--- src/rtl/axis_pkt_source_pkg.sv ---
// Shared encodings for the AXI-Stream packet source: run modes, FSM states
// and the Galois LFSR feedback taps.
package axis_pkt_source_pkg;

  typedef enum logic [1:0] {
    MODE_BUF_ONCE   = 2'd0,
    MODE_BUF_REPEAT = 2'd1,
    MODE_LFSR_ONCE  = 2'd2,
    MODE_RESERVED   = 2'd3
  } mode_e;

  typedef enum logic [1:0] {
    ST_IDLE  = 2'd0,
    ST_SEND  = 2'd1,
    ST_FLUSH = 2'd2
  } state_e;

  // Right-shifting Galois taps for x^8 + x^6 + x^5 + x^4 + 1 (maximal length at 8 bits)
  localparam logic [7:0] LFSR_TAPS = 8'hB8;

  // The reserved encoding behaves as buffer one-shot
  function automatic mode_e norm_mode(input logic [1:0] m);
    return (m == MODE_RESERVED) ? MODE_BUF_ONCE : mode_e'(m);
  endfunction

endpackage

--- src/rtl/axis_lfsr.sv ---
// WIDTH-bit right-shifting Galois LFSR; load restores the seed, advance steps once.
module axis_lfsr
  import axis_pkt_source_pkg::*;
#(
  parameter int               WIDTH = 8,
  parameter logic [WIDTH-1:0] SEED  = '1
) (
  input  logic             clk,
  input  logic             rst,
  input  logic             load,
  input  logic             advance,
  output logic [WIDTH-1:0] state
);

  localparam logic [WIDTH-1:0] TAPS = WIDTH'(LFSR_TAPS);

  logic [WIDTH-1:0] state_q, state_d;

  always_comb begin
    state_d = state_q;
    if (load) begin
      state_d = SEED;
    end else if (advance) begin
      state_d = state_q[0] ? ((state_q >> 1) ^ TAPS) : (state_q >> 1);
    end
  end

  always_ff @(posedge clk or posedge rst) begin
    if (rst) state_q <= SEED;
    else     state_q <= state_d;
  end

  assign state = state_q;

endmodule

--- src/rtl/axis_pkt_source.sv ---
// AXI-Stream packet generator: streams a preloaded message buffer (one-shot
// or repeating) or an LFSR sequence, one beat per cycle with tlast framing.
module axis_pkt_source
  import axis_pkt_source_pkg::*;
#(
  parameter int               WIDTH     = 8,
  parameter int               DEPTH     = 16,
  parameter logic [WIDTH-1:0] LFSR_SEED = '1
) (
  input  logic                     clk,
  input  logic                     rst,
  input  logic                     wr_en,
  input  logic [$clog2(DEPTH)-1:0] wr_addr,
  input  logic [WIDTH-1:0]         wr_data,
  input  logic [$clog2(DEPTH):0]   pkt_len,
  input  logic [1:0]               mode,
  input  logic                     start,
  input  logic                     stop,
  input  logic                     m_axis_tready,
  output logic                     m_axis_tvalid,
  output logic [WIDTH-1:0]         m_axis_tdata,
  output logic                     m_axis_tlast,
  output logic                     busy,
  output logic                     done,
  output logic [15:0]              pkt_cnt
);

  localparam int AW = $clog2(DEPTH);
  localparam int LW = AW + 1;

  state_e           state_q, state_d;
  logic [AW-1:0]    idx_q, idx_d;
  logic [15:0]      pkt_cnt_q, pkt_cnt_d;
  logic             stop_q, stop_d;
  logic [LW-1:0]    len_q, len_d;
  mode_e            mode_q, mode_d;
  logic [WIDTH-1:0] mem_q [DEPTH];

  logic             lfsr_load, lfsr_adv;
  logic [WIDTH-1:0] lfsr_state;
  logic             len_ok, last_beat, hs;

  axis_lfsr #(
    .WIDTH (WIDTH),
    .SEED  (LFSR_SEED)
  ) u_lfsr (
    .clk     (clk),
    .rst     (rst),
    .load    (lfsr_load),
    .advance (lfsr_adv),
    .state   (lfsr_state)
  );

  assign len_ok    = (pkt_len != '0) && (pkt_len <= LW'(DEPTH));
  assign last_beat = ({1'b0, idx_q} == (len_q - LW'(1)));
  assign hs        = (state_q == ST_SEND) && m_axis_tready;

  always_comb begin
    state_d   = state_q;
    idx_d     = idx_q;
    pkt_cnt_d = pkt_cnt_q;
    stop_d    = stop_q;
    len_d     = len_q;
    mode_d    = mode_q;
    lfsr_load = 1'b0;
    lfsr_adv  = 1'b0;
    case (state_q)
      ST_IDLE: begin
        if (start && len_ok) begin
          len_d     = pkt_len;
          mode_d    = norm_mode(mode);
          idx_d     = '0;
          pkt_cnt_d = '0;
          stop_d    = 1'b0;
          lfsr_load = 1'b1;
          state_d   = ST_SEND;
        end
      end
      ST_SEND: begin
        if (stop) stop_d = 1'b1;
        if (hs) begin
          lfsr_adv = 1'b1;
          if (last_beat) begin
            pkt_cnt_d = pkt_cnt_q + 16'd1;
            idx_d     = '0;
            // A stop arriving on the final beat itself still ends the run here
            if (!(mode_q == MODE_BUF_REPEAT && !stop_q && !stop)) begin
              state_d = ST_FLUSH;
            end
          end else begin
            idx_d = idx_q + AW'(1);
          end
        end
      end
      ST_FLUSH: state_d = ST_IDLE;
      default:  state_d = ST_IDLE;
    endcase
  end

  always_ff @(posedge clk or posedge rst) begin
    if (rst) begin
      state_q   <= ST_IDLE;
      idx_q     <= '0;
      pkt_cnt_q <= '0;
      stop_q    <= 1'b0;
    end else begin
      state_q   <= state_d;
      idx_q     <= idx_d;
      pkt_cnt_q <= pkt_cnt_d;
      stop_q    <= stop_d;
    end
  end

  // Run configuration is only meaningful once a start has been accepted
  always_ff @(posedge clk) begin
    len_q  <= len_d;
    mode_q <= mode_d;
  end

  always_ff @(posedge clk) begin
    if (wr_en && (state_q == ST_IDLE)) mem_q[wr_addr] <= wr_data;
  end

  assign m_axis_tvalid = (state_q == ST_SEND);
  assign m_axis_tdata  = !m_axis_tvalid ? '0 :
                         (mode_q == MODE_LFSR_ONCE) ? lfsr_state : mem_q[idx_q];
  assign m_axis_tlast  = m_axis_tvalid && last_beat;
  assign busy          = (state_q != ST_IDLE);
  assign done          = (state_q == ST_FLUSH);
  assign pkt_cnt       = pkt_cnt_q;

endmodule

--- config.mk ---
export PLATFORM = ihp-sg13g2
export DESIGN_NAME = axis_pkt_source
export DESIGN_NICKNAME = d
export VERILOG_FILES = /design/src/rtl/axis_pkt_source_pkg.sv /design/src/rtl/axis_lfsr.sv /design/src/rtl/axis_pkt_source.sv
export SDC_FILE = /design/constraint.sdc
export NUM_CORES = 1
export LEC_CHECK = 0
export BUFFER_PORTS_ARGS = -buffer_cell sg13g2_buf_2
export CORE_ASPECT_RATIO = 1.4
export CORE_UTILIZATION = 25
export DETAILED_ROUTE_END_ITERATION = 8
export PLACE_DENSITY = 0.5
export SLEW_MARGIN = 20
export SYNTH_ARGS = -nofsm -noshare
export SYNTH_HDL_FRONTEND = slang
export SYNTH_SLANG_ARGS = --single-unit
export TNS_END_PERCENT = 30
--- constraint.sdc ---
create_clock -name clk -period 3.05 [get_ports clk]
set_input_delay 0.1525 -clock clk [delete_from_list [all_inputs] [get_ports clk]]
set_output_delay 0.1525 -clock clk [all_outputs]
set_load 0.005 [all_outputs]
After elaboration in Yosys (flattened, before gate mapping)

Memory sizes are Yosys's and may differ from the RTL's.
Cells that the tools add are included.

Flip-flop bits (word level): 38
Bits in writable memories: 128
Bits of input ports: 25
Output and inout bits: 28
Logic and storage cells: 70
Memories: 1

Memories:

| memory | words | width | read ports | clocked after Yosys merged registers in | wr ports | line                  | RTL |
|---|---|---|---|---|---|---|---|
| mem_q  | 16    | 8     | 1          | 0                                       | 1        | axis_pkt_source.sv:37 | `logic [WIDTH-1:0] mem_q [DEPTH];` |

Add/subtract/negate cells: 3
$lt $le $gt $ge: 1
Eq/ne operators: 11
Mux-type cells: 27
Bitwise gates (word level): 1
Reductions and logical operators: 19

Operators with widths:

| cell                                                                    | number |
|---|---|
| 16-bit two-way mux                                                      | 3 |
| 8-bit two-way mux                                                       | 5 |
| 16-bit case mux with 2 select lines                                     | 1 |
| 16-bit by 1-bit adder with 16-bit output, second input constant         | 1 |
| 4-bit two-way mux                                                       | 3 |
| 1-bit two-way mux                                                       | 8 |
| 2-bit two-way mux                                                       | 4 |
| 4-bit case mux with 2 select lines                                      | 1 |
| 4-bit AND reduction                                                     | 2 |
| 1-bit logical AND                                                       | 7 |
| 2-bit == test, second input constant                                    | 3 |
| 2-bit inequality test, second input constant                            | 3 |
| 3-bit AND reduction                                                     | 2 |
| 2-bit nonzero test                                                      | 3 |
| 4-bit by 5-bit == test with 1-bit output                                | 1 |
| 5-bit less-or-equal comparator, second input constant                   | 1 |
| 5-bit nonzero test                                                      | 1 |
| 5-bit by 1-bit subtractor with 5-bit output, second input constant      | 1 |
| 4-bit by 1-bit adder with 4-bit output, second input constant           | 1 |
| 2-bit by 1-bit == test with 1-bit output, second input constant         | 2 |
| 2-bit by 1-bit inequality test with 1-bit output, second input constant | 2 |
| 3-bit NOT with 4-bit output                                             | 1 |
| 2-bit case mux with 2 select lines                                      | 1 |
| 1-bit logical NOT                                                       | 2 |
| other kinds (3)                                                         | 3 |

Longest topological paths before layout

Gate-level depths: netlist (run 1).

Word-level depth: 7
Mapped depth: 9
Mapped depth without buffers: 7

Cells and area by module

Synthesis (run 1) repeated with hierarchy kept, for this count alone.

Cells, all modules: 632
Area total of the unflattened synthesis: 14599.9 um^2

By module, submodules not included:

| module          | times used | cells each | area each (um^2) | seq. area each (um^2) |
|---|---|---|---|---|
| axis_pkt_source | 1          | 590        | 13877.7          | 7740.2 |
| axis_lfsr       | 1          | 42         | 722.1            | 391.9 |

Worst setup path before layout (run 1)

OpenSTA, ideal clock, no wires.

Path type: register -> register
From: register idx_q[2]
To: register idx_q[1]
Setup time: 127 ps
Arrival: 1105 ps
Data required time: 2923 ps
Slack: 1818 ps
Stages on the path, launching flop included: 10
Buffers on the path: 3
Period minus slack after synthesis: 1232 ps
Cell sequence: dfrbpq_1 buf_16 xor2_1 nor2_1 a221oi_1 buf_4 or2_2 buf_8 nand4_1 o21ai_1

Cells in the longest elaborated chain, start to end: 4

RTL lines:

| item                                     | line                   | RTL |
|---|---|---|
| start, declared                          | axis_pkt_source.sv:32  | `logic [AW-1:0] idx_q, idx_d;` |
| start signal, assigned                   | axis_pkt_source.sv:108 | `idx_q <= idx_d;` |
| 4-bit by 5-bit == test with 1-bit output | axis_pkt_source.sv:55  | `assign last_beat = ({1'b0, idx_q} == (len_q - LW'(1)));` |
| 4-bit two-way mux                        | axis_pkt_source.sv:83  | `if (last_beat) begin` |
| 4-bit two-way mux                        | axis_pkt_source.sv:81  | `if (hs) begin` |
| 4-bit case mux with 2 select lines       | axis_pkt_source.sv:67  | `case (state_q)` |

Every way passes these cells. The select of a mux whose other input is x is not followed.
A chain may end at the register's enable or synchronous reset.

Worst setup path after layout (run 1)

From: register idx_q[2]
To: output port m_axis_tdata[5]

Cells in the longest elaborated chain, start to end: 3

RTL lines:

| item                   | line                   | RTL |
|---|---|---|
| memory read 16 x 8 bit | --                     |  |
| 8-bit two-way mux      | axis_pkt_source.sv:126 | `(mode_q == MODE_LFSR_ONCE) ? lfsr_state : mem_q[idx_q];` |
| 8-bit two-way mux      | axis_pkt_source.sv:125 | `assign m_axis_tdata = !m_axis_tvalid ? '0 :` |
| end, declared          | axis_pkt_source.sv:21  | `output logic [WIDTH-1:0] m_axis_tdata,` |

Every way passes these cells.

==> impl_metrics.py, run 1 <==
metrics = {
    "worst_setup_path": {
        "crit_path_cell_trace": "buf_1, buf_1, mux4_1, a22oi_1, nand2_1, nand2_1, o21ai_1, buf_2",
        "arrival_ps": 1980,
        "cpMaxStageDelayCell": "buf_1",
        "crit_family": "buffers and inverters",
        "path_class": "flip-flop to output pin",
        "cp_max_fo": 8,
        "crit_path_end_kind": "output pin",
        "worstPathRequired_ps": 2900,
        "regToRegSetupSlack_ps": 1180,
        "critPathMaxStageDelay_ps": 380,
        "setup.worst_path.start_class": "flip-flop",
        "crit_buf_inv": 3,
    },
    "logic_synthesis": {
        "synthCells": 632,
        "syn-cell-area_um2": 14700,
        "yosysTopAreaCell": "dfrbpq_1",
        "synth_top_cells_by_area": "dfrbpq_1 55%, mux2_1 17%, mux4_1 8.3%, nand2_1 2.2%, nor2_1 1.9%",
        "ys.flop_type": "dfrbpq_1",
        "yosysWarnings": 1,
        "ys_seq_area_share_pct": 55.4,
        "synth_top_area_share_pct": 55.4,
        "syn_area_per_cell_um2": 23.2,
        "ys_seq_elements": 166,
        "yosysUniqueCellTypes": 35,
    },
    "routing": {
        "avgViaCountPerCell": 5.99,
        "detail-route-antenna-nets": 0,
        "num_vias": 5134,
        "drtIter0Drc": 183,
        "drtPass1Iterations": 4,
        "wl_per_cell_um": 32.2,
        "drc_errors": 0,
        "drt-total-wl_um": 27600,
    },
    "layout": {
        "antenna_cells": 0,
        "drive_above_1_share_pct": 13.1,
        "fin_area_um2": 18100,
        "post-route-util_pct": 31.1,
        "area_delta_synth_final_pct": 23.1,
        "nets": 878,
        "stdcell_count": 857,
    },
    "power": {
        "clockPowerShare_pct": 34.2,
        "p_switching_mw": 1.94,
        "power.internal_mw": 7.37,
        "finalPower_mw": 9.31,
        "p_comb_share_pct": 18.4,
        "power_frac_seq_pct": 47.3,
        "p_leak_nw": 2620,
        "netSwitchingFraction_pct": 20.8,
        "vdd_drop_max_v": 0.00860,
        "powerDensity_nw_per_um2": 516,
    },
    "timing": {
        "relSlewSlack_pct": 69.0,
        "setup_ws_ps": 914,
        "clock.fmax_mhz": 468,
        "fin_crit_sh_pct": 70.0,
        "fin_hold_ws_ps": 50.4,
        "maxSlewViolCount": 0,
        "worst_clock_skew_ps": 6.72,
        "worstMarginPinSlew_ps": 776,
        "fin_crit_ps": 2140,
        "setup_viol": 0,
        "rsz0062_at_grt": "false",
        "fin_tns_setup_ps": 0,
        "finalHoldViolCount": 0,
        "drv_fanout": 1,
    },
    "global_route": {
        "grt_usage_pct": 4.85,
        "antenna_found_initial": 0,
        "grt_pass1_wl_um": 41500,
        "grt_max_degree": 17,
        "grt_pass1_vias": 5499,
        "grt.overflow.total": 0,
    },
    "clock_tree": {
        "clock_latency_ps": 290,
        "cts-resized-gates": 0,
        "cts_setup_buffers": 0,
        "hold_buffers": 0,
        "cts_made_buffers": 49,
        "cts_tree": "done",
        "htree_num_levels": 5,
        "cts.sinks": 166,
        "clockBufferDepth": 3,
        "clockRootBuffer": "buf_16",
        "clkTransAtPathRegs_ps": 20,
    },
    "floorplan": {
        "start_util_pct": 25.3,
        "pin_count": 53,
        "num_tap_cells": 0,
        "die_area_um2": 77100,
        "fp-row-count": 75,
        "chipWidth_um": 240,
        "fp.coreArea_um2": 58000,
        "fp.dieH_um": 322,
    },
    "job": {
        "maxCapViolCount": 0,
    },
    "outcome": {
        "violations": "max-fanout violations",
        "status": "finished with violations",
    },
    "placed_design": {
        "gp_congestion": 0.448,
        "placed_cell_area_um2": 15800,
        "dp.cells": 802,
        "portBuffers": 52,
        "dpl_worst_slack_ps": 1140,
        "place_hpwl_um": 20800,
    },
    "min_path": {
        "hold_class": "primary input to flip-flop",
    },
}
placed cells by master, fill, tap and decap left out, types with 2 or more instances in the layout:
| cell | instances |
|---|---|
| nand3_1 | 7 |
| nor2b_1 | 6 |
| a22oi_1 | 16 |
| tiehi | 135 |
| inv_1 | 21 |
| nor4_2 | 6 |
| a221oi_1 | 2 |
| buf_16 | 49 |
| buf_2 | 52 |
| nor3_1 | 10 |
| xor2_1 | 4 |
| nand2_1 | 44 |
| nor4_1 | 11 |
| or3_1 | 2 |
| xnor2_1 | 14 |
| and2_1 | 5 |
| nand2b_1 | 7 |
| dfrbpq_1 | 166 |
| a21o_1 | 2 |
| mux2_1 | 134 |
| or2_1 | 2 |
| nand4_1 | 7 |
| mux4_1 | 32 |
| a21oi_1 | 14 |
| o21ai_1 | 18 |
| buf_1 | 44 |
| nand3b_1 | 2 |
| nor2_1 | 39 |
| nor2_2 | 2 |
path summary, 6_finish.rpt:
check	from	end	cells past startpoint
worst max register to register	idx_q[2]	pkt_cnt[1]	7
worst min-delay path	pkt_len[4]	len_q[4]	3
worst max-delay path	idx_q[2]	m_axis_tdata[5]	8
max in group asynchronous	rst	u_lfsr.state[1]	4
min in group asynchronous	rst	pkt_cnt[4]	2
worst min register to register	u_lfsr.state[2]	u_lfsr.state[1]	2
registers in the layout (all words and copies together), names as in the netlist:
name / flops
mem_q: 128
state_q: 2
mode_q: 2
stop_q: 1
pkt_cnt: 16
u_lfsr.state: 8
idx_q: 4
len_q: 5
cells in the mapped netlist, types with 4 or more instances:
master	count
a21oi_1	14
a22oi_1	16
and2_1	5
buf_1	24
buf_2	25
buf_4	5
buf_8	5
dfrbpq_1	166
inv_1	15
mux2_1	134
mux4_1	32
nand2_1	44
nand2b_1	7
nand3_1	7
nand4_1	7
nor2_1	39
nor2b_1	6
nor3_1	10
nor4_1	11
nor4_2	6
o21ai_1	18
xnor2_1	14
xor2_1	4
metal layers:
metal	vias up	GRT usage, %	wire (um)
Metal5	-	0	0
Metal4	0	0	149
Metal3	29	7.23	11600
Metal1	2726	-	-
Metal2	2379	12.8	15800
tightest hold or removal path, stage by stage:
cell	delay, ps
buf_2	60
nand2_1	30
o21ai_1	50
cell type report:
class                   instances  area (um^2)
multi-input cells             389         5810
clock inverters                 6         32.7
tie cells                     135          980
repair buffers                 96          791
fillers                      3697        39900
inverters                      16         88.9
clock buffers                  49         2220
flip-flops and latches        166         8130
power by group through the flow:
stage	Combinational, mW	Sequential [mW]	Clock [mW]
4_1_cts	1.74	4.42	3.22
2_1_floorplan	1.47	4.26	0
6_report	1.72	4.41	3.19
5_1_grt	1.88	4.48	3.33
3_5_place_dp	1.73	4.44	0
3_3_place_gp	1.71	4.45	0
logic make-up (layout without fill, tap and decap cells):
kind of cell              after synthesis  in the layout  synth area share [%]
xor gates and xnor gates               18             18                  1.78
buffers and inverters                  76            167                  4.95
DFF                                   166            166                  55.4
muxes                                 166            166                  24.9
and+or+nand+nor                       153            153                  9.37
AOI/OAI and AO/OA                      52             52                  3.53
other                                   1            135                0.0495
Power figures use the tool's default switching activity.
==> run 2, diff against run 1 <==
--- a/config.mk
+++ b/config.mk
@@ -5,6 +5,7 @@
 export SDC_FILE = /design/constraint.sdc
 export NUM_CORES = 1
 export LEC_CHECK = 0
+export ABC_AREA = 1
 export BUFFER_PORTS_ARGS = -buffer_cell sg13g2_buf_2
 export CORE_ASPECT_RATIO = 1.4
 export CORE_UTILIZATION = 25
==> constraint.sdc (replaced) <==
create_clock -name clk -period 2.11 [get_ports clk]
set_input_delay 0.1055 -clock clk [delete_from_list [all_inputs] [get_ports clk]]
set_output_delay 0.1055 -clock clk [all_outputs]
set_load 0.005 [all_outputs]
==> run 2 against run 1 <==
Against the previous run: the flow still finishes with violations (max-fanout violations); synthesized cell count up 48%; non-clock buffer count up 67; hold slack worse by 26 ps.
==> impl_metrics.py, run 2 <==
metrics = {
    "worst_setup_path": {
        "reg2reg_depth": 8,
        "crit_top_cell": "buf_2",
        "cp_max_fo": 8,
        "arrival_ps": 1840,
        "r2r_start": "state_q[1]",
        "r2r_end": "mem_q[0][2]",
        "worstPathRequired_ps": 2000,
        "critPathMaxStageDelay_ps": 220,
        "path_class": "flip-flop to output pin",
        "regToRegSetupSlack_ps": 410,
        "cpMaxStageDelayCell": "dfrbpq_1",
        "setup.worst_path.start_class": "flip-flop",
        "crit_path_cell_trace": "buf_2, buf_1, buf_2, a21oi_1, a22oi_1, nand2b_1, nand3_1, and2_1, a221oi_1, buf_2",
        "crit_path_end_kind": "output pin",
    },
    "global_route": {
        "grt_max_degree": 17,
        "grt_use_metal4_pct": 0,
        "use_metal3_pct": 8.47,
        "grt.overflow.total": 0,
        "grt_pass1_wl_um": 49200,
        "antenna_found_initial": 0,
        "use_metal2_pct": 15.1,
        "grt_usage_pct": 5.70,
        "grt_busiest_layer": "Metal2",
        "grt_pass1_vias": 7043,
    },
    "routing": {
        "drtPass1Iterations": 4,
        "wl_per_cell_um": 26.4,
        "drtIter0Drc": 318,
        "num_vias": 7033,
        "drt-total-wl_um": 32600,
        "drc_errors": 0,
        "avgViaCountPerCell": 5.70,
        "detail-route-antenna-nets": 0,
    },
    "layout": {
        "layout_commonest_cell": "nand2_1",
        "layout_common_cells": "222 x nand2_1, 185 x o21ai_1, 165 x dfrbpq_1",
        "regArea_um2": 8130,
        "nets": 1254,
        "fill_cells": 3878,
        "antenna_cells": 0,
        "multi_input_area_um2": 5710,
        "drive_above_1_share_pct": 11.1,
        "top_register": "mem_q",
        "area_delta_synth_final_pct": 28.1,
        "largest_reg_flops": 128,
        "stdcell_count": 1233,
        "fin_area_um2": 18800,
        "post-route-util_pct": 32.4,
    },
    "floorplan": {
        "fp-row-count": 75,
        "die_area_um2": 77100,
        "fp.dieH_um": 322,
        "start_util_pct": 25.3,
        "num_tap_cells": 0,
        "chipWidth_um": 240,
        "fp.coreArea_um2": 58000,
        "pin_count": 53,
    },
    "timing": {
        "maxSlewViolCount": 0,
        "relSlewSlack_pct": 86.8,
        "worstMarginPinSlew_ps": 330,
        "fin_crit_ps": 1940,
        "fin_crit_sh_pct": 92.1,
        "setup_ws_ps": 166,
        "fin_tns_setup_ps": 0,
        "setup_viol": 0,
        "clock.fmax_mhz": 514,
        "drv_fanout": 1,
        "worst_clock_skew_ps": 3.99,
        "finalHoldViolCount": 0,
        "rsz0062_at_grt": "false",
        "fin_hold_ws_ps": 24.2,
    },
    "logic_synthesis": {
        "syn_area_per_cell_um2": 15.6,
        "yosysUniqueCellTypes": 31,
        "synthCells": 938,
        "yosysMostFrequentCell": "nand2_1",
        "yosysTopAreaCell": "dfrbpq_1",
        "synthSimpleGateAreaFrac_pct": 18.9,
        "syn-cell-area_um2": 14700,
        "synth_top_area_share_pct": 55.4,
        "synth_top_cells_by_area": "dfrbpq_1 55%, o21ai_1 11%, nand2_1 11%, a21oi_1 4.8%, inv_1 2.2%",
        "ys_seq_elements": 166,
        "ys_seq_area_share_pct": 55.4,
        "synth_compound_area_share_pct": 19.2,
        "muxShareOfSynthArea_pct": 0.124,
        "yosysWarnings": 1,
        "synth_comb_area_leader": "compound AO/OA/AOI/OAI gates",
        "ys.flop_type": "dfrbpq_1",
        "synth_xor_area_share_pct": 0.693,
        "synth_common_cells": "222 x nand2_1, 185 x o21ai_1, 166 x dfrbpq_1",
    },
    "placed_design": {
        "gp_congestion": 0.468,
        "place_hpwl_um": 25000,
        "dp.cells": 1172,
        "dpl_worst_slack_ps": 354,
        "portBuffers": 52,
        "placed_cell_area_um2": 16400,
    },
    "clock_tree": {
        "clockBufferDepth": 3,
        "cts_tree": "done",
        "cts.sinks": 166,
        "htree_num_levels": 5,
        "clkTransAtPathRegs_ps": 20,
        "clockRootBuffer": "buf_16",
        "cts_made_buffers": 49,
        "clock_latency_ps": 290,
    },
    "power": {
        "finalPower_mw": 14.0,
        "vdd_drop_max_v": 0.00728,
        "p_leak_nw": 2540,
        "powerDensity_nw_per_um2": 746,
    },
    "min_path": {
        "hold_end": "mem_q[3][2]",
        "hp-start": "wr_data[2]",
        "hold_class": "primary input to flip-flop",
        "hold_depth": 3,
    },
    "outcome": {
        "violations": "max-fanout violations",
        "status": "finished with violations",
    },
    "job": {
        "maxCapViolCount": 0,
    },
}
run 2: changes by cell type in the layout (fill, tap and decap cells not counted), sizes merged, moves of 14 or more:
cell	previous run	this run
buf	145	206
inv	22	67
mux2	134	1
o21ai	18	185
mux4	32	0
nand2	44	226
a21oi	14	77
nor4	17	1
nor2b	6	20
run 2: worst max-delay path, delay by kind of cell, from the launching register on:
family                 cells  cell delay [ps]
AO/OA/AOI/OAI              3              390
buffers and inverters      4              620
flip-flops                 1              220
AND/OR/NAND/NOR            3              310
run 2: kinds of logic (layout without fill, tap and decap cells):
kind of cell / after synthesis / count (layout)
buffers and inverters: 118 / 279
AOI/OAI and AO/OA: 299 / 299
and+or+nand+nor: 346 / 346
muxes: 1 / 1
other: 1 / 135
xor gates and xnor gates: 7 / 7
DFF: 166 / 166
run 2: timing repair:
| action | CTS | global route |
|---|---|---|
| hold endpoints to repair | 6 | 0 |
| resized for setup | 0 | 9 |
| setup buffers | 0 | 0 |
| hold buffers | 6 | 0 |
| setup endpoints to repair | 0 | 7 |
run 2: cell type report:
class / count / share of cell area, %
multi-input cells: 653 / 30.4
clock buffers: 49 / 11.8
inverters: 61 / 1.80
flip-flops and latches: 166 / 43.3
repair buffers: 163 / 7.35
tie cells: 135 / 5.21
clock inverters: 6 / 0.174
run 2: worst max-delay path by stage:
stage / depth (start not counted) / from / end
finish: 10 / idx_q[2] / m_axis_tdata[5]
global route: 10 / idx_q[2] / m_axis_tdata[5]
CTS: 10 / idx_q[2] / m_axis_tdata[2]
detailed placement: 10 / idx_q[2] / m_axis_tdata[2]
global placement: 10 / idx_q[0] / m_axis_tdata[0]
floorplan: 13 / idx_q[3] / pkt_cnt[6]
run 2: power by group:
group,internal (mW),total (mW),switching [mW]
clock network,3.37,4.62,1.25
registers,6.01,6.54,0.527
logic,1.16,2.87,1.71
total,10.5,14.0,3.49
run 2: routing by layer:
| layer | part of all wire, % | wire length (um) |
|---|---|---|
| Metal2 | 57 | 18500 |
| Metal5 | 0 | 0 |
| Metal3 | 41 | 13500 |
| Metal4 | 1.8 | 591 |
==> run 3, diff against run 2 <==
--- a/config.mk
+++ b/config.mk
@@ -7,7 +7,6 @@
 export LEC_CHECK = 0
 export ABC_AREA = 1
 export BUFFER_PORTS_ARGS = -buffer_cell sg13g2_buf_2
-export CORE_ASPECT_RATIO = 1.4
 export CORE_UTILIZATION = 25
 export DETAILED_ROUTE_END_ITERATION = 8
 export PLACE_DENSITY = 0.5
==> run 3 against run 2 <==
Against the previous run: the flow still finishes with violations (max-fanout violations); critical endpoint is now m_axis_tdata[2]; largest power group unchanged; global-route usage about the same; cell count rose by 0.16%; largest cell class unchanged; clock-buffer cell count is the same; core utilization fell by 0.95 points.
==> impl_metrics.py, run 3 (same netlist as run 2, synthesis figures left out) <==
metrics = {
    "floorplan": {
        "fp-row-count": 63,
        "start_util_pct": 25.5,
        "num_tap_cells": 0,
        "chipWidth_um": 277,
        "fp.coreArea_um2": 57600,
        "fp.dieH_um": 277,
        "pin_count": 53,
        "die_area_um2": 76900,
    },
    "clock_tree": {
        "htree_num_levels": 5,
        "clkTransAtPathRegs_ps": 30,
        "cts.sinks": 166,
        "clockBufferDepth": 3,
        "clockRootBuffer": "buf_8",
        "cts_setup_buffers": 0,
        "clock_latency_ps": 380,
        "cts_tree": "done",
        "cts_made_buffers": 49,
    },
    "routing": {
        "avgViaCountPerCell": 5.71,
        "drc_errors": 0,
        "drtIter0Drc": 300,
        "detail-route-antenna-nets": 0,
        "drtPass1Iterations": 4,
        "drt-total-wl_um": 32700,
        "num_vias": 7050,
        "wl_per_cell_um": 26.5,
    },
    "layout": {
        "nets": 1256,
        "post-route-util_pct": 31.5,
        "drive_above_1_share_pct": 11.1,
        "antenna_cells": 0,
        "top_register": "mem_q",
        "fill_cells": 3871,
        "layout_common_cells": "222 x nand2_1, 185 x o21ai_1, 165 x dfrbpq_1",
        "stdcell_count": 1235,
        "area_delta_synth_final_pct": 23.6,
        "fin_area_um2": 18100,
        "layout_commonest_cell": "nand2_1",
        "largest_reg_flops": 128,
    },
    "placed_design": {
        "place_hpwl_um": 25100,
        "gp_congestion": 0.440,
        "portBuffers": 52,
        "placed_cell_area_um2": 16400,
        "dp.cells": 1167,
    },
    "timing": {
        "maxSlewViolCount": 0,
        "setup_viol": 0,
        "fin_crit_ps": 1930,
        "worstMarginPinSlew_ps": 302,
        "worst_clock_skew_ps": 9.12,
        "fin_tns_setup_ps": 0,
        "clock.fmax_mhz": 518,
        "relSlewSlack_pct": 88.0,
        "finalHoldViolCount": 0,
        "rsz0062_at_grt": "false",
        "fin_crit_sh_pct": 91.5,
        "drv_fanout": 1,
    },
    "worst_setup_path": {
        "crit_top_cell": "buf_2",
        "r2r_end": "pkt_cnt[10]",
        "critPathMaxStageDelay_ps": 260,
        "reg2reg_depth": 9,
        "crit_path_end_kind": "output pin",
        "arrival_ps": 1830,
        "r2r_start": "idx_q[2]",
        "worstPathRequired_ps": 2000,
        "cpMaxStageDelayCell": "a221oi_1",
        "path_class": "flip-flop to output pin",
        "setup.worst_path.start_class": "flip-flop",
        "crit_path_cell_trace": "inv_2, buf_2, buf_1, nand2_1, a22oi_1, nand2b_1, nand3_1, a221oi_1, buf_2",
        "cp_max_fo": 8,
        "startpoint": "idx_q[2]",
        "regToRegSetupSlack_ps": 530,
    },
    "power": {
        "vdd_drop_max_v": 0.0179,
        "p_leak_nw": 2540,
        "finalPower_mw": 12.7,
        "powerDensity_nw_per_um2": 703,
    },
    "min_path": {
        "hold_class": "primary input to flip-flop",
        "hold_end": "mem_q[11][7]",
        "hp-start": "wr_addr[2]",
        "hold_depth": 4,
    },
    "outcome": {
        "violations": "max-fanout violations",
        "status": "finished with violations",
    },
    "global_route": {
        "grt_usage_pct": 5.71,
        "grt_pass1_wl_um": 49800,
        "grt.overflow.total": 0,
        "grt_pass1_vias": 7325,
        "grt_max_degree": 17,
        "antenna_found_initial": 0,
    },
    "job": {
        "maxCapViolCount": 0,
    },
}
==> run 3: area by class of cell <==
class / instances / area, um^2 / area share, %
Clock buffer: 49 / 1500 / 8.30
Clock inverter: 6 / 32.7 / 0.180
Multi-Input combinational cell: 653 / 5710 / 31.5
Sequential cell: 166 / 8130 / 44.9
Tie cell: 135 / 980 / 5.40
Inverter: 61 / 337 / 1.86
Timing Repair Buffer: 165 / 1430 / 7.88
==> run 3: power by group <==
group,switching [mW],internal (mW)
Clock,1.08,2.26
Sequential,0.528,6.00
Combinational,1.75,1.13
Total,3.35,9.39
==> run 3: per-stage QoR <==
| step | worst slack (ps) | hold slack (ps) |
|---|---|---|
| 6_report | 179 | 54.3 |
| 5_1_grt | 2.83 | 23.2 |
| 4_1_cts | 13.6 | 18.8 |
| 3_5_place_dp | 397 | 281 |
| 3_3_place_gp | 440 | 277 |
| 2_1_floorplan | 907 | 205 |
==> run 3: critical path: cells and delay by family, from the launching register on <==
family,cells,cell delay (ps)
AND/OR/NAND/NOR,3,290
AO/OA/AOI/OAI,2,410
buffers and inverters,4,520
flip-flops,1,230
==> run 3: repair_timing <==
item | in CTS | in global routing
cloned | 0 | 0
pin swaps | 1 | 3
gates resized for setup | 1 | 9
hold buffers | 13 | 0
endpoints found under the hold margin | 11 | 0
setup endpoints to repair | 1 | 8
==> run 3: layer usage <==
layer,up-vias,GRT usage [%],wire [um]
Metal4,0,0.0504,649
Metal1,3721,-,-
Metal2,3238,13.7,17400
Metal3,91,9.47,14700
Metal5,-,0,0
==> run 3: worst max path at each step <==
stage                                  to  cells past startpoint  slack (ps)
final                     m_axis_tdata[2]                      9         180
after global routing      m_axis_tdata[2]                      9           3
after CTS                 m_axis_tdata[2]                      9          10
after detailed placement  m_axis_tdata[2]                      9         400
after global placement    m_axis_tdata[2]                      9         440
after floorplan                pkt_cnt[6]                     13         910
